This run uses the ASAP7 PDK with modified .lib files. The gates' delay, capacitance and power values were changed, so the results differ from those of the original ASAP7. The other PDK files (.lef, .gds, wire RC) are unchanged.

**src/rtl/parking_gate_pkg.sv**
```systemverilog
// Shared types and timing defaults for the parking gate controller.
// Latency: none (types and constants only).
// Backpressure: none (types and constants only).
package parking_gate_pkg;

    // Gate FSM states. The exit gate never enters DENY.
    typedef enum logic [1:0] {
        IDLE    = 2'd0,
        OPEN    = 2'd1,
        CLOSING = 2'd2,
        DENY    = 2'd3
    } gate_state_e;

    // Default timing, in core clock cycles.
    localparam int DEF_OPEN_TIMEOUT = 32;
    localparam int DEF_CLOSE_CYCLES = 4;
    localparam int DEF_DENY_CYCLES  = 8;

    // The timer must hold the largest terminal count; one extra bit keeps
    // power-of-two maxima representable without wrap.
    function automatic int timer_w(input int a, input int b, input int c);
        int m;
        m = a;
        if (b > m) m = b;
        if (c > m) m = c;
        return $clog2(m) + 1;
    endfunction

endpackage

```
**src/rtl/parking_gate_fsm.sv**
```systemverilog
// One gate: arrival edge detect, barrier/deny sequencing, one-cycle pass event.
// Latency: barrier rises 1 cycle after the arrival edge; pass pulse 1 cycle after the beam falls.
// Backpressure: none; sensor levels are sampled every cycle and events are never held off.
import parking_gate_pkg::*;

module parking_gate_fsm #(
    parameter int OPEN_TIMEOUT = DEF_OPEN_TIMEOUT,
    parameter int CLOSE_CYCLES = DEF_CLOSE_CYCLES,
    parameter int DENY_CYCLES  = DEF_DENY_CYCLES,
    parameter bit HAS_DENY     = 1'b1
) (
    input  logic clk,
    input  logic reset,
    input  logic arrive_i,
    input  logic badge_i,
    input  logic pass_i,
    input  logic allow_i,
    output logic pulse_o,
    output logic pulse_uni_o,
    output logic barrier_o,
    output logic deny_o
);

    localparam int TW = timer_w(OPEN_TIMEOUT, CLOSE_CYCLES, DENY_CYCLES);
    localparam logic [TW-1:0] OPEN_LAST  = TW'(OPEN_TIMEOUT - 1);
    localparam logic [TW-1:0] CLOSE_LAST = TW'(CLOSE_CYCLES - 1);
    localparam logic [TW-1:0] DENY_LAST  = TW'(DENY_CYCLES - 1);

    gate_state_e   state_q, state_d;
    logic [TW-1:0] timer_q, timer_d;
    logic          arrive_prev_q;
    logic          pass_prev_q;
    logic          class_q, class_d;
    logic          pulse_q, pulse_d;
    logic          pulse_uni_q, pulse_uni_d;

    logic arrive_rise;
    logic pass_fall;

    // A car parked on the loop gives a single rise; only the beam's trailing
    // edge means the car has fully cleared the barrier.
    assign arrive_rise = arrive_i & ~arrive_prev_q;
    assign pass_fall   = pass_prev_q & ~pass_i;

    // Next state, timer, class latch and pass pulse; the timer restarts on every state change.
    always_comb begin
        state_d     = state_q;
        timer_d     = timer_q + 1'b1;
        class_d     = class_q;
        pulse_d     = 1'b0;
        pulse_uni_d = 1'b0;
        case (state_q)
            IDLE: begin
                timer_d = '0;
                if (arrive_rise) begin
                    class_d = badge_i;
                    if (allow_i || !HAS_DENY) begin
                        state_d = OPEN;
                    end else begin
                        state_d = DENY;
                    end
                end
            end
            OPEN: begin
                if (pass_fall) begin
                    pulse_d     = 1'b1;
                    pulse_uni_d = class_q;
                    state_d     = CLOSING;
                    timer_d     = '0;
                end else if (timer_q == OPEN_LAST) begin
                    state_d = CLOSING;
                    timer_d = '0;
                end
            end
            CLOSING: begin
                // Arrival edges are deliberately not looked at here.
                if (timer_q == CLOSE_LAST) begin
                    state_d = IDLE;
                    timer_d = '0;
                end
            end
            DENY: begin
                if (timer_q == DENY_LAST) begin
                    state_d = IDLE;
                    timer_d = '0;
                end
            end
            default: begin
                state_d = IDLE;
                timer_d = '0;
            end
        endcase
    end

    // State, timer, edge history and registered event outputs.
    always_ff @(posedge clk) begin
        if (reset) begin
            state_q       <= IDLE;
            timer_q       <= '0;
            arrive_prev_q <= 1'b0;
            pass_prev_q   <= 1'b0;
            class_q       <= 1'b0;
            pulse_q       <= 1'b0;
            pulse_uni_q   <= 1'b0;
        end else begin
            state_q       <= state_d;
            timer_q       <= timer_d;
            arrive_prev_q <= arrive_i;
            pass_prev_q   <= pass_i;
            class_q       <= class_d;
            pulse_q       <= pulse_d;
            pulse_uni_q   <= pulse_uni_d;
        end
    end

    assign pulse_o     = pulse_q;
    assign pulse_uni_o = pulse_uni_q;
    assign barrier_o   = (state_q == OPEN);
    assign deny_o      = HAS_DENY && (state_q == DENY);

endmodule

```
**src/rtl/parking_gate_ctrl.sv**
```systemverilog
// Entry/exit gate controller feeding the occupancy counter; optional PARKING_GATE_ANTIPASSBACK_EN.
// Latency: barrier 1 cycle after arrival edge; car_entered/car_exited 1 cycle after beam fall.
// Backpressure: none; vacancy flags gate entry only at the arrival edge.
import parking_gate_pkg::*;

module parking_gate_ctrl #(
    parameter int OPEN_TIMEOUT = DEF_OPEN_TIMEOUT,
    parameter int CLOSE_CYCLES = DEF_CLOSE_CYCLES,
    parameter int DENY_CYCLES  = DEF_DENY_CYCLES
) (
    input  logic clk,
    input  logic reset,
    input  logic in_arrive,
    input  logic in_badge_uni,
    input  logic in_pass,
    input  logic out_arrive,
    input  logic out_badge_uni,
    input  logic out_pass,
    input  logic uni_is_vacated_space,
    input  logic is_vacated_space,
    output logic car_entered,
    output logic is_uni_car_entered,
    output logic car_exited,
    output logic is_uni_car_exited,
    output logic in_barrier_open,
    output logic out_barrier_open,
    output logic in_deny
);

    logic entry_allow;
    logic exit_badge;
    logic entry_deny;
    logic exit_deny;

    // Each car class checks its own pool of free slots.
    assign entry_allow = in_badge_uni ? uni_is_vacated_space : is_vacated_space;

`ifdef PARKING_GATE_ANTIPASSBACK_EN
    logic [9:0] uni_inside_q, uni_inside_d;
    logic       uni_in_evt;
    logic       uni_out_evt;

    // A uni badge can only claim uni status at exit while uni cars are inside,
    // so reusing one badge cannot drain the uni count below reality.
    assign exit_badge  = out_badge_uni && (uni_inside_q != 10'd0);
    assign uni_in_evt  = car_entered && is_uni_car_entered;
    assign uni_out_evt = car_exited && is_uni_car_exited;

    // Uni-inside count: up on uni entry, down on uni exit, clamped at both ends.
    always_comb begin
        uni_inside_d = uni_inside_q;
        if (uni_in_evt && !uni_out_evt) begin
            if (uni_inside_q != 10'h3FF) begin
                uni_inside_d = uni_inside_q + 10'd1;
            end
        end else if (uni_out_evt && !uni_in_evt) begin
            if (uni_inside_q != 10'd0) begin
                uni_inside_d = uni_inside_q - 10'd1;
            end
        end
    end

    // Uni-inside register.
    always_ff @(posedge clk) begin
        if (reset) begin
            uni_inside_q <= 10'd0;
        end else begin
            uni_inside_q <= uni_inside_d;
        end
    end
`else
    assign exit_badge = out_badge_uni;
`endif

    parking_gate_fsm #(
        .OPEN_TIMEOUT (OPEN_TIMEOUT),
        .CLOSE_CYCLES (CLOSE_CYCLES),
        .DENY_CYCLES  (DENY_CYCLES),
        .HAS_DENY     (1'b1)
    ) u_entry (
        .clk         (clk),
        .reset       (reset),
        .arrive_i    (in_arrive),
        .badge_i     (in_badge_uni),
        .pass_i      (in_pass),
        .allow_i     (entry_allow),
        .pulse_o     (car_entered),
        .pulse_uni_o (is_uni_car_entered),
        .barrier_o   (in_barrier_open),
        .deny_o      (entry_deny)
    );

    parking_gate_fsm #(
        .OPEN_TIMEOUT (OPEN_TIMEOUT),
        .CLOSE_CYCLES (CLOSE_CYCLES),
        .DENY_CYCLES  (DENY_CYCLES),
        .HAS_DENY     (1'b0)
    ) u_exit (
        .clk         (clk),
        .reset       (reset),
        .arrive_i    (out_arrive),
        .badge_i     (exit_badge),
        .pass_i      (out_pass),
        .allow_i     (1'b1),
        .pulse_o     (car_exited),
        .pulse_uni_o (is_uni_car_exited),
        .barrier_o   (out_barrier_open),
        .deny_o      (exit_deny)
    );

    // The exit instance has no deny path, so this is the entry lamp alone.
    assign in_deny = entry_deny | exit_deny;

endmodule
```
**config.mk**
```make
export PLATFORM = asap7
export DESIGN_NAME = parking_gate_ctrl
export DESIGN_NICKNAME = d
export VERILOG_FILES = /design/src/rtl/parking_gate_pkg.sv /design/src/rtl/parking_gate_fsm.sv /design/src/rtl/parking_gate_ctrl.sv
export SDC_FILE = /design/constraint.sdc
export NUM_CORES = 1
export LEC_CHECK = 0
export BUFFER_PORTS_ARGS = -buffer_cell BUFx4_ASAP7_75t_R
export CAP_MARGIN = 40
export CORE_AREA = 1 1 8.9 9.1
export CORNER = TC
export CTS_CLUSTER_SIZE = 14
export DETAILED_ROUTE_END_ITERATION = 10
export DIE_AREA = 0 0 9.9 10.1
export GPL_TIMING_DRIVEN = 0
export PLACE_DENSITY = 0.46
export SKIP_LAST_GASP = 1
export SLEW_MARGIN = 20
export SYNTH_ARGS = -nofsm -noshare
export SYNTH_HDL_FRONTEND = slang
export SYNTH_SLANG_ARGS = --single-unit
export TC_NLDM_LIB_FILES = /design/modified/asap7sc7p5t_AO_RVT_TT_nldm_211120.lib /design/modified/asap7sc7p5t_INVBUF_RVT_TT_nldm_220122.lib /design/modified/asap7sc7p5t_OA_RVT_TT_nldm_211120.lib /design/modified/asap7sc7p5t_SIMPLE_RVT_TT_nldm_211120.lib /design/modified/asap7sc7p5t_SEQ_RVT_TT_nldm_220123.lib
```
**constraint.sdc**
```tcl
# times in ps, capacitances in fF
create_clock -name clk -period 480 [get_ports clk]
set_input_delay 24 -clock clk [delete_from_list [all_inputs] [get_ports clk]]
set_output_delay 24 -clock clk [all_outputs]
set_load 2 [all_outputs]
```
**asap7_excerpts/config.mk**
```make
# Excerpt of asap7/config.mk
# The design's config.mk overrides what is set with ?=.
export DONT_USE_CELLS          = *x1p*_ASAP7* *xp*_ASAP7*
export DONT_USE_CELLS          += SDF* ICG*
export IO_PLACER_H             ?= M4
export IO_PLACER_V             ?= M5
export MIN_ROUTING_LAYER       ?= M2
export MIN_CLK_ROUTING_LAYER   ?= M4
export MAX_ROUTING_LAYER       ?= M7
```
**asap7_excerpts/tech.lef**
```lef
# Excerpt of asap7/lef/asap7_tech_1x_201209.lef
LAYER M1
  TYPE ROUTING ;
  DIRECTION VERTICAL ;
  PITCH 0.036 ;
  WIDTH 0.018 ;
END M1
LAYER M2
  TYPE ROUTING ;
  DIRECTION HORIZONTAL ;
  WIDTH 0.018 ;
  PITCH 0.045 0.036 ;
END M2
LAYER M3
  TYPE ROUTING ;
  DIRECTION VERTICAL ;
  PITCH 0.036 ;
  WIDTH 0.018 ;
END M3
LAYER M4
  TYPE ROUTING ;
  DIRECTION HORIZONTAL ;
  PITCH 0.048 ;
  WIDTH 0.024 ;
END M4
LAYER M5
  TYPE ROUTING ;
  DIRECTION VERTICAL ;
  PITCH 0.048 ;
  WIDTH 0.024 ;
END M5
LAYER M6
  TYPE ROUTING ;
  DIRECTION HORIZONTAL ;
  PITCH 0.064 ;
  WIDTH 0.032 ;
END M6
LAYER M7
  TYPE ROUTING ;
  DIRECTION VERTICAL ;
  PITCH 0.064 ;
  WIDTH 0.032 ;
  TYPE ROUTING ;
  DIRECTION VERTICAL ;
END M7
# Excerpt of asap7/lef/asap7sc7p5t_28_R_1x_220121a.lef
SITE asap7sc7p5t
  CLASS CORE ;
  SIZE 0.054 BY 0.270 ;
END asap7sc7p5t
```
**asap7_excerpts/setRC.tcl**
```tcl
# Excerpt of asap7/setRC.tcl
# Resistance in kohm and capacitance in fF, per um of wire. Final timing uses extracted values instead.
set_layer_rc -layer M2 -resistance 4.62311E-02 -capacitance 1.84542E-01
set_layer_rc -layer M3 -resistance 3.63251E-02 -capacitance 1.53955E-01
set_layer_rc -layer M4 -resistance 2.03083E-02 -capacitance 1.89434E-01
set_layer_rc -layer M5 -resistance 1.93005E-02 -capacitance 1.71593E-01
set_layer_rc -layer M6 -resistance 1.18619E-02 -capacitance 1.76146E-01
set_layer_rc -layer M7 -resistance 1.25311E-02 -capacitance 1.47030E-01
set_wire_rc -signal -resistance 3.23151E-02 -capacitance 1.73323E-01
set_wire_rc -clock -resistance 5.13971E-02 -capacitance 1.44549E-01
```
**asap7_excerpts/modified/cells.lib**
```liberty
/* Modified .lib (not the original ASAP7 values) */
/* Excerpt of the modified library that the flow read. Cells: for some kinds of gate, the type with
   the most instances after synthesis (run 1). It also covers part of the worst setup path after
   layout (run 1). Some of that path's arcs have their delay table, with only the index points near
   the path's slews and loads. Of an arc's conditions, only those that set its delay on the path are
   kept. Further tables are examples, with their first few index points only. Units and nominal
   conditions, the same in each file, are given once. Everything else is left out. */
/* /design/modified/asap7sc7p5t_AO_RVT_TT_nldm_211120.lib (modified) */
library (asap7sc7p5t_AO_RVT_TT_nldm_211120) {
  delay_model : table_lookup;
  capacitive_load_unit (1,ff);
  leakage_power_unit : "1pW";
  time_unit : "1ps";
  voltage_unit : "1V";
  input_threshold_pct_fall : 50;
  input_threshold_pct_rise : 50;
  nom_voltage : 0.7;
  output_threshold_pct_fall : 50;
  output_threshold_pct_rise : 50;
  slew_lower_threshold_pct_fall : 10;
  slew_lower_threshold_pct_rise : 10;
  slew_upper_threshold_pct_fall : 90;
  slew_upper_threshold_pct_rise : 90;
  lu_table_template (delay_template_7x7_x1) {
    variable_1 : input_net_transition;
    variable_2 : total_output_net_capacitance;
  }
  cell (AO21x1_ASAP7_75t_R) {
    area : 0.08748;
    leakage_power () {
      value : 146.813;
    }
    pin (Y) {
      direction : output;
      function : "(A1 * A2) + (B)";
      timing () {
        related_pin : "A1";
        timing_sense : positive_unate;
        timing_type : combinational;
        cell_rise (delay_template_7x7_x1) {
          index_1 ("5, 10, 20");
          index_2 ("0.72, 1.44");
          values ( \
            "18.1748, 21.742", \
            "19.3824, 22.9479", \
            "21.6008, 25.17" \
          );
        }
      }
    }
    pin (A1) {
      direction : input;
      capacitance : 0.517103;
      rise_capacitance : 0.517103;
      fall_capacitance : 0.509155;
    }
    pin (A2) {
      direction : input;
      capacitance : 0.530119;
      rise_capacitance : 0.530119;
      fall_capacitance : 0.529737;
    }
    pin (B) {
      direction : input;
      capacitance : 0.530785;
      rise_capacitance : 0.524994;
      fall_capacitance : 0.530785;
    }
  }
}
/* /design/modified/asap7sc7p5t_INVBUF_RVT_TT_nldm_220122.lib (modified) */
library (asap7sc7p5t_INVBUF_RVT_TT_nldm_211120) {
  lu_table_template (delay_template_7x7_x1) {
    variable_1 : input_net_transition;
    variable_2 : total_output_net_capacitance;
  }
  cell (BUFx2_ASAP7_75t_R) {
    area : 0.0729;
    leakage_power () {
      value : 339.701;
    }
    pin (Y) {
      direction : output;
      function : "A";
      timing () {
        related_pin : "A";
        timing_sense : positive_unate;
        timing_type : combinational;
        cell_rise (delay_template_7x7_x1) {
          index_1 ("5, 10, 20");
          index_2 ("1.44, 2.88");
          values ( \
            "19.5386, 23.364", \
            "21.5895, 25.3346", \
            "25.3168, 29.0871" \
          );
        }
      }
    }
    pin (A) {
      direction : input;
      capacitance : 0.673192;
      rise_capacitance : 0.673192;
      fall_capacitance : 0.67313;
    }
  }
  cell (INVx1_ASAP7_75t_R) {
    area : 0.04374;
    leakage_power () {
      value : 71.6223;
    }
    pin (Y) {
      direction : output;
      function : "!A";
      timing () {
        related_pin : "A";
        timing_sense : negative_unate;
        timing_type : combinational;
        cell_rise (delay_template_7x7_x1) {
          index_1 ("40, 80");
          index_2 ("1.44, 2.88, 5.76");
          values ( \
            "29.599, 40.3776, 57.1455", \
            "40.2163, 55.3992, 77.677" \
          );
        }
        cell_fall (delay_template_7x7_x1) {
          index_1 ("40, 80, 160");
          index_2 ("0.72, 1.44");
          values ( \
            "18.9747, 25.4863", \
            "24.8212, 33.9166", \
            "32.2015, 44.6716" \
          );
        }
      }
    }
    pin (A) {
      direction : input;
      capacitance : 0.768711;
      rise_capacitance : 0.768711;
      fall_capacitance : 0.768362;
    }
  }
}
/* /design/modified/asap7sc7p5t_OA_RVT_TT_nldm_211120.lib (modified) */
library (asap7sc7p5t_OA_RVT_TT_nldm_211120) {
  lu_table_template (delay_template_7x7_x1) {
    variable_1 : input_net_transition;
    variable_2 : total_output_net_capacitance;
  }
  cell (OA211x2_ASAP7_75t_R) {
    area : 0.11664;
    leakage_power () {
      value : 182.213;
    }
    pin (Y) {
      direction : output;
      function : "(A1 * B * C) + (A2 * B * C)";
    }
    pin (A1) {
      direction : input;
      capacitance : 0.468568;
      rise_capacitance : 0.463798;
      fall_capacitance : 0.468568;
    }
    pin (A2) {
      direction : input;
      capacitance : 0.496232;
      rise_capacitance : 0.495985;
      fall_capacitance : 0.496232;
    }
    pin (B) {
      direction : input;
      capacitance : 0.37806;
      rise_capacitance : 0.37806;
      fall_capacitance : 0.372047;
    }
    pin (C) {
      direction : input;
      capacitance : 0.388276;
      rise_capacitance : 0.388276;
      fall_capacitance : 0.380022;
    }
  }
  cell (OA21x2_ASAP7_75t_R) {
    area : 0.10206;
    pin (Y) {
      direction : output;
      function : "(A1 * B) + (A2 * B)";
      timing () {
        related_pin : "A1";
        timing_sense : positive_unate;
        timing_type : combinational;
        cell_rise (delay_template_7x7_x1) {
          index_1 ("40, 80");
          index_2 ("2.88, 5.76");
          values ( \
            "65.6716, 77.5826", \
            "80.2024, 92.2374" \
          );
        }
      }
    }
    pin (A1) {
      direction : input;
      capacitance : 0.532497;
      rise_capacitance : 0.525259;
      fall_capacitance : 0.532497;
    }
    pin (A2) {
      direction : input;
      capacitance : 0.561495;
      rise_capacitance : 0.560567;
      fall_capacitance : 0.561495;
    }
    pin (B) {
      direction : input;
      capacitance : 0.549748;
      rise_capacitance : 0.549748;
      fall_capacitance : 0.542507;
    }
  }
  cell (OAI21x1_ASAP7_75t_R) {
    area : 0.11664;
    pin (Y) {
      direction : output;
      function : "(!A1 * !A2) + (!B)";
      timing () {
        related_pin : "B";
        timing_sense : negative_unate;
        timing_type : combinational;
        when : "(!A1 * A2)";
        cell_rise (delay_template_7x7_x1) {
          index_1 ("20, 40, 80");
          index_2 ("0.72, 1.44");
          values ( \
            "18.8129, 22.9571", \
            "25.0256, 30.9296", \
            "33.4732, 41.6795" \
          );
        }
      }
    }
    pin (A1) {
      direction : input;
      capacitance : 1.0679;
      rise_capacitance : 1.0679;
      fall_capacitance : 1.05317;
    }
    pin (A2) {
      direction : input;
      capacitance : 0.914397;
      rise_capacitance : 0.914397;
      fall_capacitance : 0.914325;
    }
    pin (B) {
      direction : input;
      capacitance : 1.20066;
      rise_capacitance : 1.19861;
      fall_capacitance : 1.20066;
    }
  }
}
/* /design/modified/asap7sc7p5t_SIMPLE_RVT_TT_nldm_211120.lib (modified) */
library (asap7sc7p5t_SIMPLE_RVT_TT_nldm_211120) {
  lu_table_template (delay_template_7x7_x1) {
    variable_1 : input_net_transition;
    variable_2 : total_output_net_capacitance;
  }
  power_lut_template (power_template_7x7_x1) {
    variable_1 : input_transition_time;
    variable_2 : total_output_net_capacitance;
  }
  cell (AND2x2_ASAP7_75t_R) {
    area : 0.08748;
    leakage_power () {
      value : 176.747;
    }
    pin (Y) {
      direction : output;
      function : "(A * B)";
      timing () {
        related_pin : "A";
        timing_sense : positive_unate;
        timing_type : combinational;
        cell_rise (delay_template_7x7_x1) {
          index_1 ("5, 10");
          index_2 ("1.44, 2.88, 5.76");
          values ( \
            "29.2362, 34.6273, 43.9939", \
            "31.0586, 36.4335, 45.8361" \
          );
        }
      }
    }
    pin (A) {
      direction : input;
      capacitance : 0.512326;
      rise_capacitance : 0.512326;
      fall_capacitance : 0.498309;
    }
    pin (B) {
      direction : input;
      capacitance : 0.557901;
      rise_capacitance : 0.557586;
      fall_capacitance : 0.557901;
    }
  }
  cell (NAND2x1_ASAP7_75t_R) {
    area : 0.08748;
    leakage_power () {
      value : 139.59;
    }
    pin (Y) {
      direction : output;
      function : "(!A) + (!B)";
      timing () {
        related_pin : "A";
        timing_sense : negative_unate;
        timing_type : combinational;
        cell_rise (delay_template_7x7_x1) {
          index_1 ("5, 10");
          index_2 ("0.72, 1.44");
          values ( \
            "11.8299, 15.2091", \
            "13.7854, 17.2756" \
          );
        }
      }
      internal_power () {
        related_pin : "B";
        rise_power (power_template_7x7_x1) {
          index_1 ("5, 10");
          index_2 ("0.72, 1.44, 2.88");
          values ( \
            "0.186139, 0.193544, 0.199541", \
            "0.178816, 0.184618, 0.191328" \
          );
        }
      }
    }
    pin (A) {
      direction : input;
      capacitance : 0.802048;
      rise_capacitance : 0.802048;
      fall_capacitance : 0.772717;
    }
    pin (B) {
      direction : input;
      capacitance : 0.802168;
      rise_capacitance : 0.800963;
      fall_capacitance : 0.802168;
    }
  }
  cell (NOR2x1_ASAP7_75t_R) {
    area : 0.08748;
    leakage_power () {
      value : 155.919;
    }
    pin (Y) {
      direction : output;
      function : "(!A * !B)";
      timing () {
        related_pin : "A";
        timing_sense : negative_unate;
        timing_type : combinational;
        cell_rise (delay_template_7x7_x1) {
          index_1 ("5, 10, 20");
          index_2 ("0.72, 1.44");
          values ( \
            "13.1046, 17.066", \
            "15.2276, 19.2204", \
            "18.5984, 23.0413" \
          );
        }
      }
      internal_power () {
        related_pin : "B";
        rise_power (power_template_7x7_x1) {
          index_1 ("5, 10");
          index_2 ("0.72, 1.44");
          values ( \
            "0.191588, 0.195343", \
            "0.185514, 0.191292" \
          );
        }
      }
    }
    pin (A) {
      direction : input;
      capacitance : 1.00136;
      rise_capacitance : 0.963743;
      fall_capacitance : 1.00136;
    }
    pin (B) {
      direction : input;
      capacitance : 1.01718;
      rise_capacitance : 1.01718;
      fall_capacitance : 1.01471;
    }
  }
  cell (OR3x1_ASAP7_75t_R) {
    area : 0.08748;
    leakage_power () {
      value : 163.986;
    }
    pin (Y) {
      direction : output;
      function : "(A) + (B) + (C)";
    }
    pin (A) {
      direction : input;
      capacitance : 0.532358;
      rise_capacitance : 0.532358;
      fall_capacitance : 0.530471;
    }
    pin (B) {
      direction : input;
      capacitance : 0.497756;
      rise_capacitance : 0.487569;
      fall_capacitance : 0.497756;
    }
    pin (C) {
      direction : input;
      capacitance : 0.498013;
      rise_capacitance : 0.486876;
      fall_capacitance : 0.498013;
    }
  }
  cell (OR5x1_ASAP7_75t_R) {
    area : 0.11664;
    pin (Y) {
      direction : output;
      function : "(A) + (B) + (C) + (D) + (E)";
      timing () {
        related_pin : "E";
        timing_sense : positive_unate;
        timing_type : combinational;
        cell_fall (delay_template_7x7_x1) {
          index_1 ("5, 10, 20");
          index_2 ("0.72, 1.44");
          values ( \
            "67.2337, 73.979", \
            "68.8645, 75.5555", \
            "71.6539, 78.3525" \
          );
        }
      }
    }
    pin (A) {
      direction : input;
      capacitance : 0.464995;
      rise_capacitance : 0.464995;
      fall_capacitance : 0.463767;
    }
    pin (B) {
      direction : input;
      capacitance : 0.4227;
      rise_capacitance : 0.41234;
      fall_capacitance : 0.4227;
    }
    pin (C) {
      direction : input;
      capacitance : 0.421205;
      rise_capacitance : 0.410548;
      fall_capacitance : 0.421205;
    }
    pin (D) {
      direction : input;
      capacitance : 0.421772;
      rise_capacitance : 0.411337;
      fall_capacitance : 0.421772;
    }
    pin (E) {
      direction : input;
      capacitance : 0.45535;
      rise_capacitance : 0.444158;
      fall_capacitance : 0.45535;
    }
  }
  cell (XNOR2x2_ASAP7_75t_R) {
    area : 0.16038;
    leakage_power () {
      value : 347.709;
    }
    pin (Y) {
      direction : output;
      function : "(A * B) + (!A * !B)";
      timing () {
        related_pin : "A";
        timing_sense : positive_unate;
        timing_type : combinational;
        when : "B";
        cell_rise (delay_template_7x7_x1) {
          index_1 ("5, 10, 20");
          index_2 ("1.44, 2.88");
          values ( \
            "23.9082, 27.943", \
            "25.1688, 29.2031", \
            "27.6232, 31.6442" \
          );
        }
      }
    }
    pin (A) {
      direction : input;
      capacitance : 0.972655;
      rise_capacitance : 0.968393;
      fall_capacitance : 0.972655;
    }
    pin (B) {
      direction : input;
      capacitance : 0.940348;
      rise_capacitance : 0.940348;
      fall_capacitance : 0.83577;
    }
  }
}
/* /design/modified/asap7sc7p5t_SEQ_RVT_TT_nldm_220123.lib (modified) */
library (asap7sc7p5t_SEQ_RVT_TT_nldm_220123) {
  lu_table_template (delay_template_7x7) {
    variable_1 : input_net_transition;
    variable_2 : total_output_net_capacitance;
  }
  power_lut_template (passive_power_template_7x1) {
    variable_1 : input_transition_time;
  }
  cell (DFFHQNx1_ASAP7_75t_R) {
    area : 0.2916;
    leakage_power () {
      value : 406.634;
    }
    pin (QN) {
      direction : output;
      function : "IQN";
      timing () {
        related_pin : "CLK";
        timing_sense : non_unate;
        timing_type : rising_edge;
        cell_fall (delay_template_7x7) {
          index_1 ("40, 80, 160");
          index_2 ("2.88, 5.76");
          values ( \
            "121.073, 142.704", \
            "134.542, 156.187", \
            "152.691, 174.338" \
          );
        }
      }
    }
    pin (CLK) {
      direction : input;
      capacitance : 0.43201;
      rise_capacitance : 0.431765;
      fall_capacitance : 0.43201;
      internal_power () {
        when : "(!D * !QN)";
        fall_power (passive_power_template_7x1) {
          index_1 ("5, 10, 20");
          values ( \
            "0.418901, 0.416396, 0.412089" \
          );
        }
      }
    }
    pin (D) {
      direction : input;
      capacitance : 0.508528;
      rise_capacitance : 0.508528;
      fall_capacitance : 0.505692;
    }
    ff (IQN,IQNN) {
      clocked_on : "CLK";
      next_state : "!D";
    }
  }
}
```
# results with the modified .lib
=== After elaboration in Yosys (flattened, before gate mapping) ===
Index checks and enable logic that the tools add are counted.

* Bits in registers: 26
* Bits of input ports: 10
* Output and inout bits: 7
* Logic and storage cells: 84

* $add $sub $neg: 2
* Equal/unequal tests: 20
* Multiplexer cells: 26
* Bitwise gates (word level): 12
* Reduce and logical (&&, ||, !) cells: 10

{| class="wikitable"
|+ Operator list
! kind !! count
|-
| 6-bit two-way mux || 8
|-
| 6-bit one-hot mux with 4 select lines || 2
|-
| 2-bit two-way mux || 11
|-
| 2-bit one-hot mux with 4 select lines || 2
|-
| 6-bit by 1-bit adder with 6-bit output (second input constant) || 2
|-
| 6-bit by 2-bit == test with 1-bit output (second input constant) || 2
|-
| 6-bit by 3-bit == test with 1-bit output (second input constant) || 2
|-
| 6-bit by 5-bit == test with 1-bit output (second input constant) || 2
|-
| 2-bit by 1-bit inequality test with 1-bit output (second input constant) || 6
|-
| 2-bit == test (second input constant) || 4
|-
| 1-bit inverter || 8
|-
| 4-bit AND reduction || 2
|-
| 3-bit by 1-bit inequality test with 1-bit output (second input constant) || 2
|-
| 3-bit OR reduction || 2
|-
| 1-bit AND || 4
|-
| 2-bit by 1-bit == test with 1-bit output (second input constant) || 2
|-
| 2-bit zero test || 2
|-
| 2-bit AND reduction || 2
|-
| 2-bit OR reduction || 2
|-
| 1-bit two-way mux || 3
|}

=== Logic depth before layout (Yosys ltp) ===
Gate-level depths: netlist (run 1).

* Word-level depth: 4
* Mapped depth: 6
* Gate-level depth less buffers: 5

=== Cells and area by module ===
From an unflattened synthesis (run 1), not the netlist that was laid out.

* Cell total of the unflattened synthesis: 143
* Area total of the unflattened synthesis: 18.487 µm²

{| class="wikitable"
|+ By module, submodules not included
! module !! times used !! cells an instance !! area an instance (µm²) !! sequential area each (µm²)
|-
| parking_gate_fsm at u_entry || 1 || 72 || 9.360 || 3.791
|-
| parking_gate_fsm at u_exit || 1 || 66 || 8.704 || 3.791
|-
| parking_gate_ctrl || 1 || 5 || 0.423 || 0.000
|}

=== Worst setup path before layout (run 1) ===
OpenSTA, ideal clock, no wires.

* Path kind: register to register
* Start point: register u_entry.timer_q[0]
* End point: register u_entry.state_q[0]
* Setup time: 9.4 ps
* Data arrival time: 365.1 ps
* Setup slack: 105.4 ps
* Stages on the path, launching flop included: 7
* Period minus slack after synthesis: 374.6 ps
* Cells stage by stage: DFFHQNx1 > OR4x2 > NOR2x2 > AO21x2 > NAND2x2 > OA211x2 > BUFx3

* Word-level cells in the longest chain between the ends: 3
* Elaborated cells between the ends (all ways): 7
* Classes of those cells: eq/ne (6); reduce/logical (1)

{| class="wikitable"
|+ Ends and longest elaborated chain
! element !! line !! text
|-
| start, declared || parking_gate_fsm.sv:30 || <nowiki>logic [TW-1:0] timer_q, timer_d;</nowiki>
|-
| start signal, assigned || parking_gate_fsm.sv:107 || <nowiki>timer_q <= timer_d;</nowiki>
|-
| 6-bit by 5-bit == test with 1-bit output (tied with other cells) || parking_gate_fsm.sv:70 || <nowiki>end else if (timer_q == OPEN_LAST) begin</nowiki>
|-
| 3-bit by 1-bit inequality test with 1-bit output (no line) / 2-bit by 1-bit inequality test with 1-bit output (equally long branches) || - ||
|-
| 4-bit AND reduction (no line) (*) || - ||
|-
| end signal, assigned || parking_gate_fsm.sv:106 || <nowiki>state_q <= state_d;</nowiki>
|-
| end, declared || parking_gate_fsm.sv:29 || <nowiki>gate_state_e state_q, state_d;</nowiki>
|}

Mark *: on every way between the ends. The rest lies on a longest branch, timed or not.
A chain may end at the register's enable or synchronous reset.

=== Worst setup path after layout (run 1) ===
* Start point: register u_exit.state_q[1]
* End point: register u_exit.timer_q[5]

* Word-level cells in the longest chain between the ends: 2
* Elaborated cells between the ends (all ways): 5
* Classes of those cells: eq/ne (3); mux (1); reduce/logical (1)

{| class="wikitable"
|+ Ends and longest elaborated chain
! element !! line !! text
|-
| start, declared || parking_gate_fsm.sv:29 ||
|-
| start signal, assigned || parking_gate_fsm.sv:106 ||
|-
| 2-bit == test (tied with other cells) || parking_gate_fsm.sv:52 || <nowiki>case (state_q)</nowiki>
|-
| 6-bit one-hot mux with 4 select lines (*) || parking_gate_fsm.sv:52 ||
|-
| end signal, assigned || parking_gate_fsm.sv:107 ||
|-
| end, declared || parking_gate_fsm.sv:30 ||
|}

Marks and branches as above.

=== Cells and area after synthesis (run 1), for the excerpt's cell types ===
{| class="wikitable"
|+ Instances and area
! cell !! count !! area (µm²)
|-
| DFFHQNx1 || 26 || 7.582
|-
| INVx1 || 17 || 0.744
|-
| NAND2x1 || 14 || 1.225
|-
| NOR2x1 || 10 || 0.875
|-
| AND2x2 || 9 || 0.787
|-
| OA211x2 || 5 || 0.583
|-
| AO21x1 || 5 || 0.437
|-
| XNOR2x2 || 4 || 0.642
|-
| OR3x1 || 4 || 0.350
|-
| BUFx2 || 4 || 0.292
|-
| OR5x1 || 3 || 0.350
|-
| OA21x2 || 3 || 0.306
|-
| OAI21x1 || 2 || 0.233
|-
| types not in the excerpt (12) || 28 || 3.076
|-
| all cells || 134 || 17.481
|}

=== Slew, load and delay along the final worst setup path (run 1) ===
Loads are pin plus wire capacitance. Wire resistance can move a delay away from a plain table lookup.

* Path kind: register to register
* Clock arrival at the launching flip-flop: 58.2 ps

{| class="wikitable"
|+ Arc by arc
! cell !! arc !! edge in and out !! input wire delay (ps) !! slew at the input (ps) !! output load (fF) !! arc delay (ps)
|-
| DFFHQNx1 || CLK -> QN || rise -> fall || 0.0 || 47.8 || 4.06 || 132.2
|-
| INVx1 || A -> Y || fall -> rise || 0.7 || 76.9 || 3.19 || 56.5
|-
| OA21x2 || A1 -> Y || rise -> rise || 0.2 || 67.0 || 3.34 || 77.2
|-
| INVx1 || A -> Y || rise -> fall || 0.6 || 40.4 || 0.51 || 17.1
|-
| OR5x1 || E -> Y || fall -> fall || 0.0 || 18.0 || 1.32 || 76.6
|-
| OAI21x1 || B -> Y || fall -> rise || 0.1 || 31.8 || 0.65 || 22.0
|}

* Data arrival time: 441.6 ps
* Data required time: 518.5 ps
* Setup slack: 76.9 ps

# results with the modified .lib
==> results of run 1 <==
-- flip-flops by register name (all words and copies together) (netlist names), 2 cells and up --
name and count:
u_exit.state_q 2, u_entry.timer_q 6, u_exit.timer_q 6, u_entry.state_q 2
-- cells in the mapped netlist, types with 4 or more instances --
cell type,instances,area [sq um]
OA211x2_ASAP7_75t_R,5,0.5832
DFFHQNx1_ASAP7_75t_R,26,7.582
NOR2x1_ASAP7_75t_R,10,0.8748
XOR2x2_ASAP7_75t_R,4,0.6415
OR3x1_ASAP7_75t_R,4,0.3499
AND2x2_ASAP7_75t_R,9,0.7873
INVx1_ASAP7_75t_R,17,0.7436
BUFx2_ASAP7_75t_R,4,0.2916
XNOR2x2_ASAP7_75t_R,4,0.6415
AND3x1_ASAP7_75t_R,8,0.6998
NAND2x1_ASAP7_75t_R,14,1.225
AO21x1_ASAP7_75t_R,5,0.4374
-- critical path, stage by stage (launching register included) --
cell and delay, ps:
DFFHQNx1_ASAP7_75t_R 132, INVx1_ASAP7_75t_R 57, OA21x2_ASAP7_75t_R 77, INVx1_ASAP7_75t_R 17, OR5x1_ASAP7_75t_R 77, OAI21x1_ASAP7_75t_R 22
-- logic make-up after synthesis --
logic type                synth area share [%]
AOI/OAI and AO/OA                        10.76
xor gates and xnor gates                 7.339
buffers and inverters                    6.422
DFF                                      43.37
and+or+nand+nor                          32.11
-- metrics by stage --
stage	util, %	instance area [sq um]
2_1_floorplan	-	17.48
3_3_place_gp	33.94	20.81
3_5_place_dp	33.94	20.81
4_1_cts	35.01	21.46
5_1_grt	35.01	21.46
6_report	35.01	21.46
-- area by class of cell --
cell class,count,area (sq um),share of cell area [%]
Inverter,17,0.7436,3.465
Buffer,5,0.3791,1.766
Multi-Input combinational cell,86,8.777,40.90
Timing Repair Buffer,22,2.070,9.647
Sequential cell,26,7.582,35.33
Clock buffer,3,0.2187,1.019
Tap cell,58,1.691,7.880
-- layer usage --
| metal | vias up | part of all wire (%) |
|---|---|---|
| M1 | 492 | - |
| M2 | 631 | 45 |
| M3 | 34 | 45 |
| M4 | 16 | 4.7 |
| M5 | 0 | 5.5 |
| M6 | 0 | 0 |
| M7 | - | 0 |
-- final timing paths --
kind / cells after the start / end / slack, ps
worst max register to register: 5 / u_exit.timer_q[5] / 77
worst min-delay path: 3 / u_exit.arrive_prev_q / 3
worst min register to register: 1 / u_exit.pulse_uni_o / 95
worst max-delay path: 5 / u_exit.timer_q[5] / 77
-- power by group --
part           switching, mW  leakage, nW  internal, mW
combinational         0.0170         20.8        0.0212
sequential           0.00634         10.2        0.0511
clock                 0.0181        0.510       0.00628
total                 0.0414         31.5        0.0786
==> impl_table.tex, run 1 <==
\begin{tabular}{lr}
\hline
Metric & Value \\
\hline
\multicolumn{2}{l}{\textbf{Place}} \\
\quad Post-DP HPWL & 211.4 microns \\
\quad Instance count after placement with tap cells included & 208 \\
\quad Minimum setup slack after placement & 85.56 ps \\
\quad Routability congestion estimate & 0.5094 \\
\quad Buffers on Ports & 16 \\
\multicolumn{2}{l}{\textbf{Logic synthesis}} \\
\quad Leading register cell type out of synthesis & DFFHQNx1\_ASAP7\_75t\_R \\
\quad Synth Register Bits & 26 \\
\quad Mapped Cells & 134 \\
\quad Fraction of synthesis flops using an asynchronous set or reset pin & 0\% \\
\quad Sequential area share after synthesis & 43.37\% \\
\quad Average cell area after synthesis & 0.1305 sq um \\
\quad Post-synth design cell area & 17.48 sq um \\
\quad Synth unique cells & 25 \\
\quad Total number of yosys warnings & 1 \\
\quad Post-Synthesis Net Count & 144 \\
\multicolumn{2}{l}{\textbf{Final layout}} \\
\quad Most used cells in the layout excluding fill and tap cells & DFFHQNx1\_ASAP7\_75t\_R, INVx1\_ASAP7\_75t\_R, BUFx4\_ASAP7\_75t\_R \\
\quad Final instance count without filler cells & 217 \\
\quad Fill cell count & 274 \\
\quad Number of antenna cells inserted & 0 \\
\quad Ratio of cells with drive above 1 in the final layout & 40.25\% \\
\quad Layout overhead on the synthesized area & 22.77\% \\
\quad Most common library cell in the layout ignoring fill and taps & DFFHQNx1\_ASAP7\_75t\_R \\
\quad Final layout net count & 171 \\
\multicolumn{2}{l}{\textbf{STA}} \\
\quad Final number of setup-violating endpoints & 0 \\
\quad Final-report max-slew violation count & 0 \\
\quad Min setup slack post-route & 76.90 ps \\
\quad Share of the clock period used by the worst path after layout & 83.98\% \\
\quad Hold Worst Slack & 3.220 ps \\
\quad Max frequency & 2481 MHz \\
\quad Pin slew with the least headroom to its limit & 117.7 ps \\
\quad Final hold violations & 0 \\
\quad Slew headroom & 63.22\% \\
\quad RSZ-0062 raised after global routing & false \\
\quad Worst clock skew & 5.593 ps \\
\quad Setup TNS & 0 ps \\
\quad Final critical path time including I/O delays and setup & 403.1 ps \\
\multicolumn{2}{l}{\textbf{Clocking}} \\
\quad TritonCTS clock tree & built \\
\quad CTS Root Cell & BUFx2\_ASAP7\_75t\_R \\
\quad H-tree lvl count & 1 \\
\quad Post-CTS Setup Inserts & 0 \\
\quad Number of hold buffers added after cts & 6 \\
\quad Max clock buf depth & 2 \\
\quad Worst-skew pair later-pin latency & 58 ps \\
\quad Clock edge transition at the registers on the reported setup and hold paths & 48 ps \\
\quad Clock Sink Count & 26 \\
\quad Count of instances resized after the clock tree is built & 0 \\
\quad Number of buffers inserted during clock tree synthesis & 3 \\
\multicolumn{2}{l}{\textbf{GRT}} \\
\quad Grt ovf & 0 \\
\quad Wire length of the first global-routing pass & 473 microns \\
\quad Vias in the first global route & 1139 \\
\quad All-layer global routing usage & 3.695\% \\
\quad M2 usage & 8.169\% \\
\quad Global Route M3 Usage & 6.701\% \\
\quad GR Util M4 & 1.135\% \\
\quad Largest net degree at the start of global routing & 14 \\
\quad Most crowded layer after global routing & M2 \\
\multicolumn{2}{l}{\textbf{Route}} \\
\quad M2 layer wirelength in the final routing & 123 microns \\
\quad Overall routed net length & 274 microns \\
\quad Antenna viol nets, final & 0 \\
\quad Number of DRC violations after detailed-routing iteration 0 & 6 \\
\quad Via count & 1173 \\
\quad Detailed-route vias per instance & 5.406 \\
\quad M3 WL post-DR & 122 microns \\
\quad Number of search-and-repair iterations in the first detailed-routing pass & 3 \\
\quad Remaining DRCs & 0 \\
\quad Routed length per instance & 1.263 microns \\
\quad Routed length on M4 & 13 microns \\
\multicolumn{2}{l}{\textbf{Critical path}} \\
\quad Endpoint arrival time on the critical path & 442 ps \\
\quad Critical Setup Path Class & reg2reg \\
\quad Data required time of the critical path & 519 ps \\
\quad Origin of the worst setup path & u\_exit.state\_q[1] \\
\quad Largest fanout of any net on the critical path & 5 \\
\quad Critical register-to-register path startpoint & u\_exit.state\_q[1] \\
\quad Critical Path Sink Type & flip-flop \\
\quad Launching element type of the critical path & flip-flop \\
\multicolumn{2}{l}{\textbf{Floorplan}} \\
\quad Starting Density & 28.51\% \\
\quad Die H & 10.10 microns \\
\quad Num ports & 17 \\
\quad Horizontal die dimension & 9.900 microns \\
\quad Number of rows created at floorplan & 29 \\
\quad Total core area & 61.31 sq um \\
\quad Floorplan die area & 99.99 sq um \\
\multicolumn{2}{l}{\textbf{Worst hold path}} \\
\quad Classification of the worst-slack hold path & in2reg \\
\quad Startpoint of the most critical hold path & out\_arrive \\
\multicolumn{2}{l}{\textbf{Power and ir drop}} \\
\quad P\_leak & 31.54 nW \\
\quad Ratio of total power to cell area & 5590 nW/um\^{}2 \\
\quad PnR Total Power & 0.1200 mW \\
\quad Peak supply drop & 1374 uV \\
\multicolumn{2}{l}{\textbf{Run status}} \\
\quad Result of the run & finished, final reports clean \\
\multicolumn{2}{l}{\textbf{Flow run}} \\
\quad Max-cap violation count & 0 \\
\hline
\end{tabular}
Note: power is estimated with default switching activity, not from simulation.
==> run 2: changes to the inputs <==
- PLACE_DENSITY: 0.46 -> 0.47
- clock period: 480 -> 370 ps (I/O delays scaled with it)
# results with the modified .lib
==> impl_table.tex, run 2 (synthesis gave the netlist of run 1 again) <==
\begin{tabular}{lr}
\hline
Metric & Value \\
\hline
\multicolumn{2}{l}{\textbf{Run status}} \\
\quad Result of the run & finished, final reports clean (unchanged) \\
\multicolumn{2}{l}{\textbf{Place}} \\
\quad DP Area & 20.81 sq um (unchanged) \\
\quad Buffers on Ports & 16 (unchanged) \\
\quad Post-DP HPWL & 211.5 microns (was 211.4 microns) \\
\quad Minimum setup slack after placement & -26.35 ps (was 85.56 ps) \\
\quad Routability congestion estimate & 0.4849 (was 0.5094) \\
\multicolumn{2}{l}{\textbf{STA}} \\
\quad Pin slew with the least headroom to its limit & 117.0 ps (was 117.7 ps) \\
\quad Final hold violations & 0 (unchanged) \\
\quad Slew headroom & 63.45\% (was 63.22\%) \\
\quad RSZ-0062 raised after global routing & true (was false) \\
\quad Share of the clock period used by the worst path after layout & 99.44\% (was 83.98\%) \\
\quad Final critical path time including I/O delays and setup & 367.9 ps (was 403.1 ps) \\
\quad Max frequency & 2718 MHz (was 2481 MHz) \\
\quad Final number of setup-violating endpoints & 0 (unchanged) \\
\quad Worst clock skew & 5.127 ps (was 5.593 ps) \\
\quad Min setup slack post-route & 2.064 ps (was 76.90 ps) \\
\quad Final-report max-slew violation count & 0 (unchanged) \\
\multicolumn{2}{l}{\textbf{Floorplan}} \\
\quad Starting Density & 28.51\% (unchanged) \\
\quad Die H & 10.10 microns (unchanged) \\
\quad Horizontal die dimension & 9.900 microns (unchanged) \\
\quad Floorplan die area & 99.99 sq um (unchanged) \\
\quad Number of rows created at floorplan & 29 (unchanged) \\
\quad Num ports & 17 (unchanged) \\
\quad Total core area & 61.31 sq um (unchanged) \\
\multicolumn{2}{l}{\textbf{GRT}} \\
\quad Largest net degree at the start of global routing & 16 (was 14) \\
\quad All-layer global routing usage & 3.977\% (was 3.695\%) \\
\quad Wire length of the first global-routing pass & 510 microns (was 473 microns) \\
\quad Grt ovf & 0 (unchanged) \\
\quad Vias in the first global route & 1209 (was 1139) \\
\multicolumn{2}{l}{\textbf{Critical path}} \\
\quad Buffer and inverter count on the worst path & 1 (was 2) \\
\quad Kind of cell with the highest combined delay on the critical path & simple AND/OR/NAND/NOR gates (was flip-flops) \\
\quad Critical Path Sink Type & flip-flop (unchanged) \\
\quad Critical Setup Path Class & reg2reg (unchanged) \\
\quad Data required time of the critical path & 439 ps (was 519 ps) \\
\quad CP max stage cell & DFFHQNx1\_ASAP7\_75t\_R (unchanged) \\
\quad Worst-path cell chain & OR4x2 > NOR2x2 > AO21x2 > NAND2x2 > OA211x2 > BUFx3 (was INVx1 > OA21x2 > INVx1 > OR5x1 > OAI21x1) \\
\quad Endpoint arrival time on the critical path & 437 ps (was 442 ps) \\
\quad Largest fanout of any net on the critical path & 5 (unchanged) \\
\quad Delay of the slowest critical-path stage & 128 ps (was 132 ps) \\
\quad Launching element type of the critical path & flip-flop (unchanged) \\
\multicolumn{2}{l}{\textbf{Final layout}} \\
\quad Final layout net count & 188 (was 171) \\
\quad Layout overhead on the synthesized area & 32.20\% (was 22.77\%) \\
\quad Largest registers ranked by flip-flop count & u\_entry.timer\_q (6), u\_exit.timer\_q (6) (unchanged) \\
\quad Most used cells in the layout excluding fill and tap cells & DFFHQNx1\_ASAP7\_75t\_R, BUFx2\_ASAP7\_75t\_R, INVx1\_ASAP7\_75t\_R, BUFx4\_ASAP7\_75t\_R (was DFFHQNx1\_ASAP7\_75t\_R, INVx1\_ASAP7\_75t\_R, BUFx4\_ASAP7\_75t\_R) \\
\quad Fill cell count & 300 (was 274) \\
\quad Ratio of cells with drive above 1 in the final layout & 46.89\% (was 40.25\%) \\
\quad Number of antenna cells inserted & 0 (unchanged) \\
\quad Design area & 23.11 sq um (was 21.46 sq um) \\
\quad Most common library cell in the layout ignoring fill and taps & DFFHQNx1\_ASAP7\_75t\_R (unchanged) \\
\multicolumn{2}{l}{\textbf{Worst hold path}} \\
\quad Classification of the worst-slack hold path & in2reg (unchanged) \\
\multicolumn{2}{l}{\textbf{Power and ir drop}} \\
\quad Peak supply drop & 1554 uV (was 1374 uV) \\
\quad P\_leak & 38.84 nW (was 31.54 nW) \\
\quad Ratio of total power to cell area & 7554 nW/um\^{}2 (was 5590 nW/um\^{}2) \\
\multicolumn{2}{l}{\textbf{Route}} \\
\quad Via count & 1226 (was 1173) \\
\quad Antenna viol nets, final & 0 (unchanged) \\
\quad Detailed-route vias per instance & 5.217 (was 5.406) \\
\quad M2 layer wirelength in the final routing & 127 microns (was 123 microns) \\
\quad Number of search-and-repair iterations in the first detailed-routing pass & 4 (was 3) \\
\quad Routed length on M4 & 16 microns (was 13 microns) \\
\quad Routed length per instance & 1.255 microns (was 1.263 microns) \\
\quad Number of DRC violations after detailed-routing iteration 0 & 17 (was 6) \\
\quad Remaining DRCs & 0 (unchanged) \\
\quad M3 WL post-DR & 138 microns (was 122 microns) \\
\quad Overall routed net length & 295 microns (was 274 microns) \\
\multicolumn{2}{l}{\textbf{Clocking}} \\
\quad Worst-skew pair later-pin latency & 59 ps (was 58 ps) \\
\quad Max clock buf depth & 2 (unchanged) \\
\quad Clock Sink Count & 26 (unchanged) \\
\quad Clock edge transition at the registers on the reported setup and hold paths & 47 ps (was 48 ps) \\
\quad TritonCTS clock tree & built (unchanged) \\
\quad H-tree lvl count & 1 (unchanged) \\
\quad CTS Root Cell & BUFx2\_ASAP7\_75t\_R (unchanged) \\
\quad Number of buffers inserted during clock tree synthesis & 3 (unchanged) \\
\multicolumn{2}{l}{\textbf{Flow run}} \\
\quad Max-cap violation count & 0 (unchanged) \\
\hline
\end{tabular}
-- run 2: worst min-delay path: cells and delay by family --
kind,cells,cell delay (ps)
simple gates,1,11
buf+inv,3,66
-- run 2: path summary, 6_finish.rpt --
| path | startpoint | endpoint | slack [ps] | cells after the start |
|---|---|---|---|---|
| max | u_entry.timer_q[0] | u_entry.state_q[0] | 2 | 6 |
| min | reset | u_exit.state_q[0] | 3 | 4 |
| max reg2reg | u_entry.timer_q[0] | u_entry.state_q[0] | 2 | 6 |
| min reg2reg | u_entry.class_q | u_entry.pulse_uni_o | 95 | 1 |
-- run 2: where the power goes --
group | internal, mW | switching (mW) | total, mW
Clock | 0.0189 | 0.0244 | 0.0433
Combinational | 0.0324 | 0.0265 | 0.0589
Sequential | 0.0663 | 0.00608 | 0.0724
Total | 0.118 | 0.0569 | 0.175
-- run 2: final cells by class --
type	count	area (sq um)	share of cell area (%)
buffer	5	0.3791	1.640
clock buffer	4	0.4228	1.830
inverter	17	0.7582	3.281
multi-input combinational	86	8.777	37.98
sequential	26	7.582	32.81
tap	58	1.691	7.319
timing repair buffer	39	3.499	15.14
-- run 2: metal layers --
metal | vias up | GRT usage (%) | share of wire (%)
M7 | - | 0 | 0
M6 | 0 | 0 | 0
M5 | 0 | 1.898 | 4.1
M4 | 15 | 1.054 | 5.4
M3 | 44 | 7.626 | 47
M2 | 640 | 8.872 | 43
M1 | 527 | - | -
-- run 2: repair_timing --
action / in CTS / in global routing
endpoints found under the setup margin: 9 / 4
hold buffers: 10 / 0
endpoints found under the hold margin: 12 / 0
gates resized for setup: 0 / 1
setup buffers: 9 / 4
pin swaps: 0 / 7
-- run 2: stage by stage --
| step | TNS [ps] | utilization [%] | power, mW | instances | hold slack (ps) |
|---|---|---|---|---|---|
| 2_1_floorplan | -0.1579 | - | 0.1155 | 134 | 12.40 |
| 3_3_place_gp | -96.92 | 33.94 | 0.1263 | 208 | 47.84 |
| 3_5_place_dp | -94.57 | 33.94 | 0.1263 | 208 | 48.37 |
| 4_1_cts | -3.496 | 37.10 | 0.1749 | 231 | 5.405 |
| 5_1_grt | -25.31 | 37.69 | 0.1817 | 235 | 0.8726 |
| 6_report | 0 | 37.69 | 0.1746 | 235 | 2.529 |
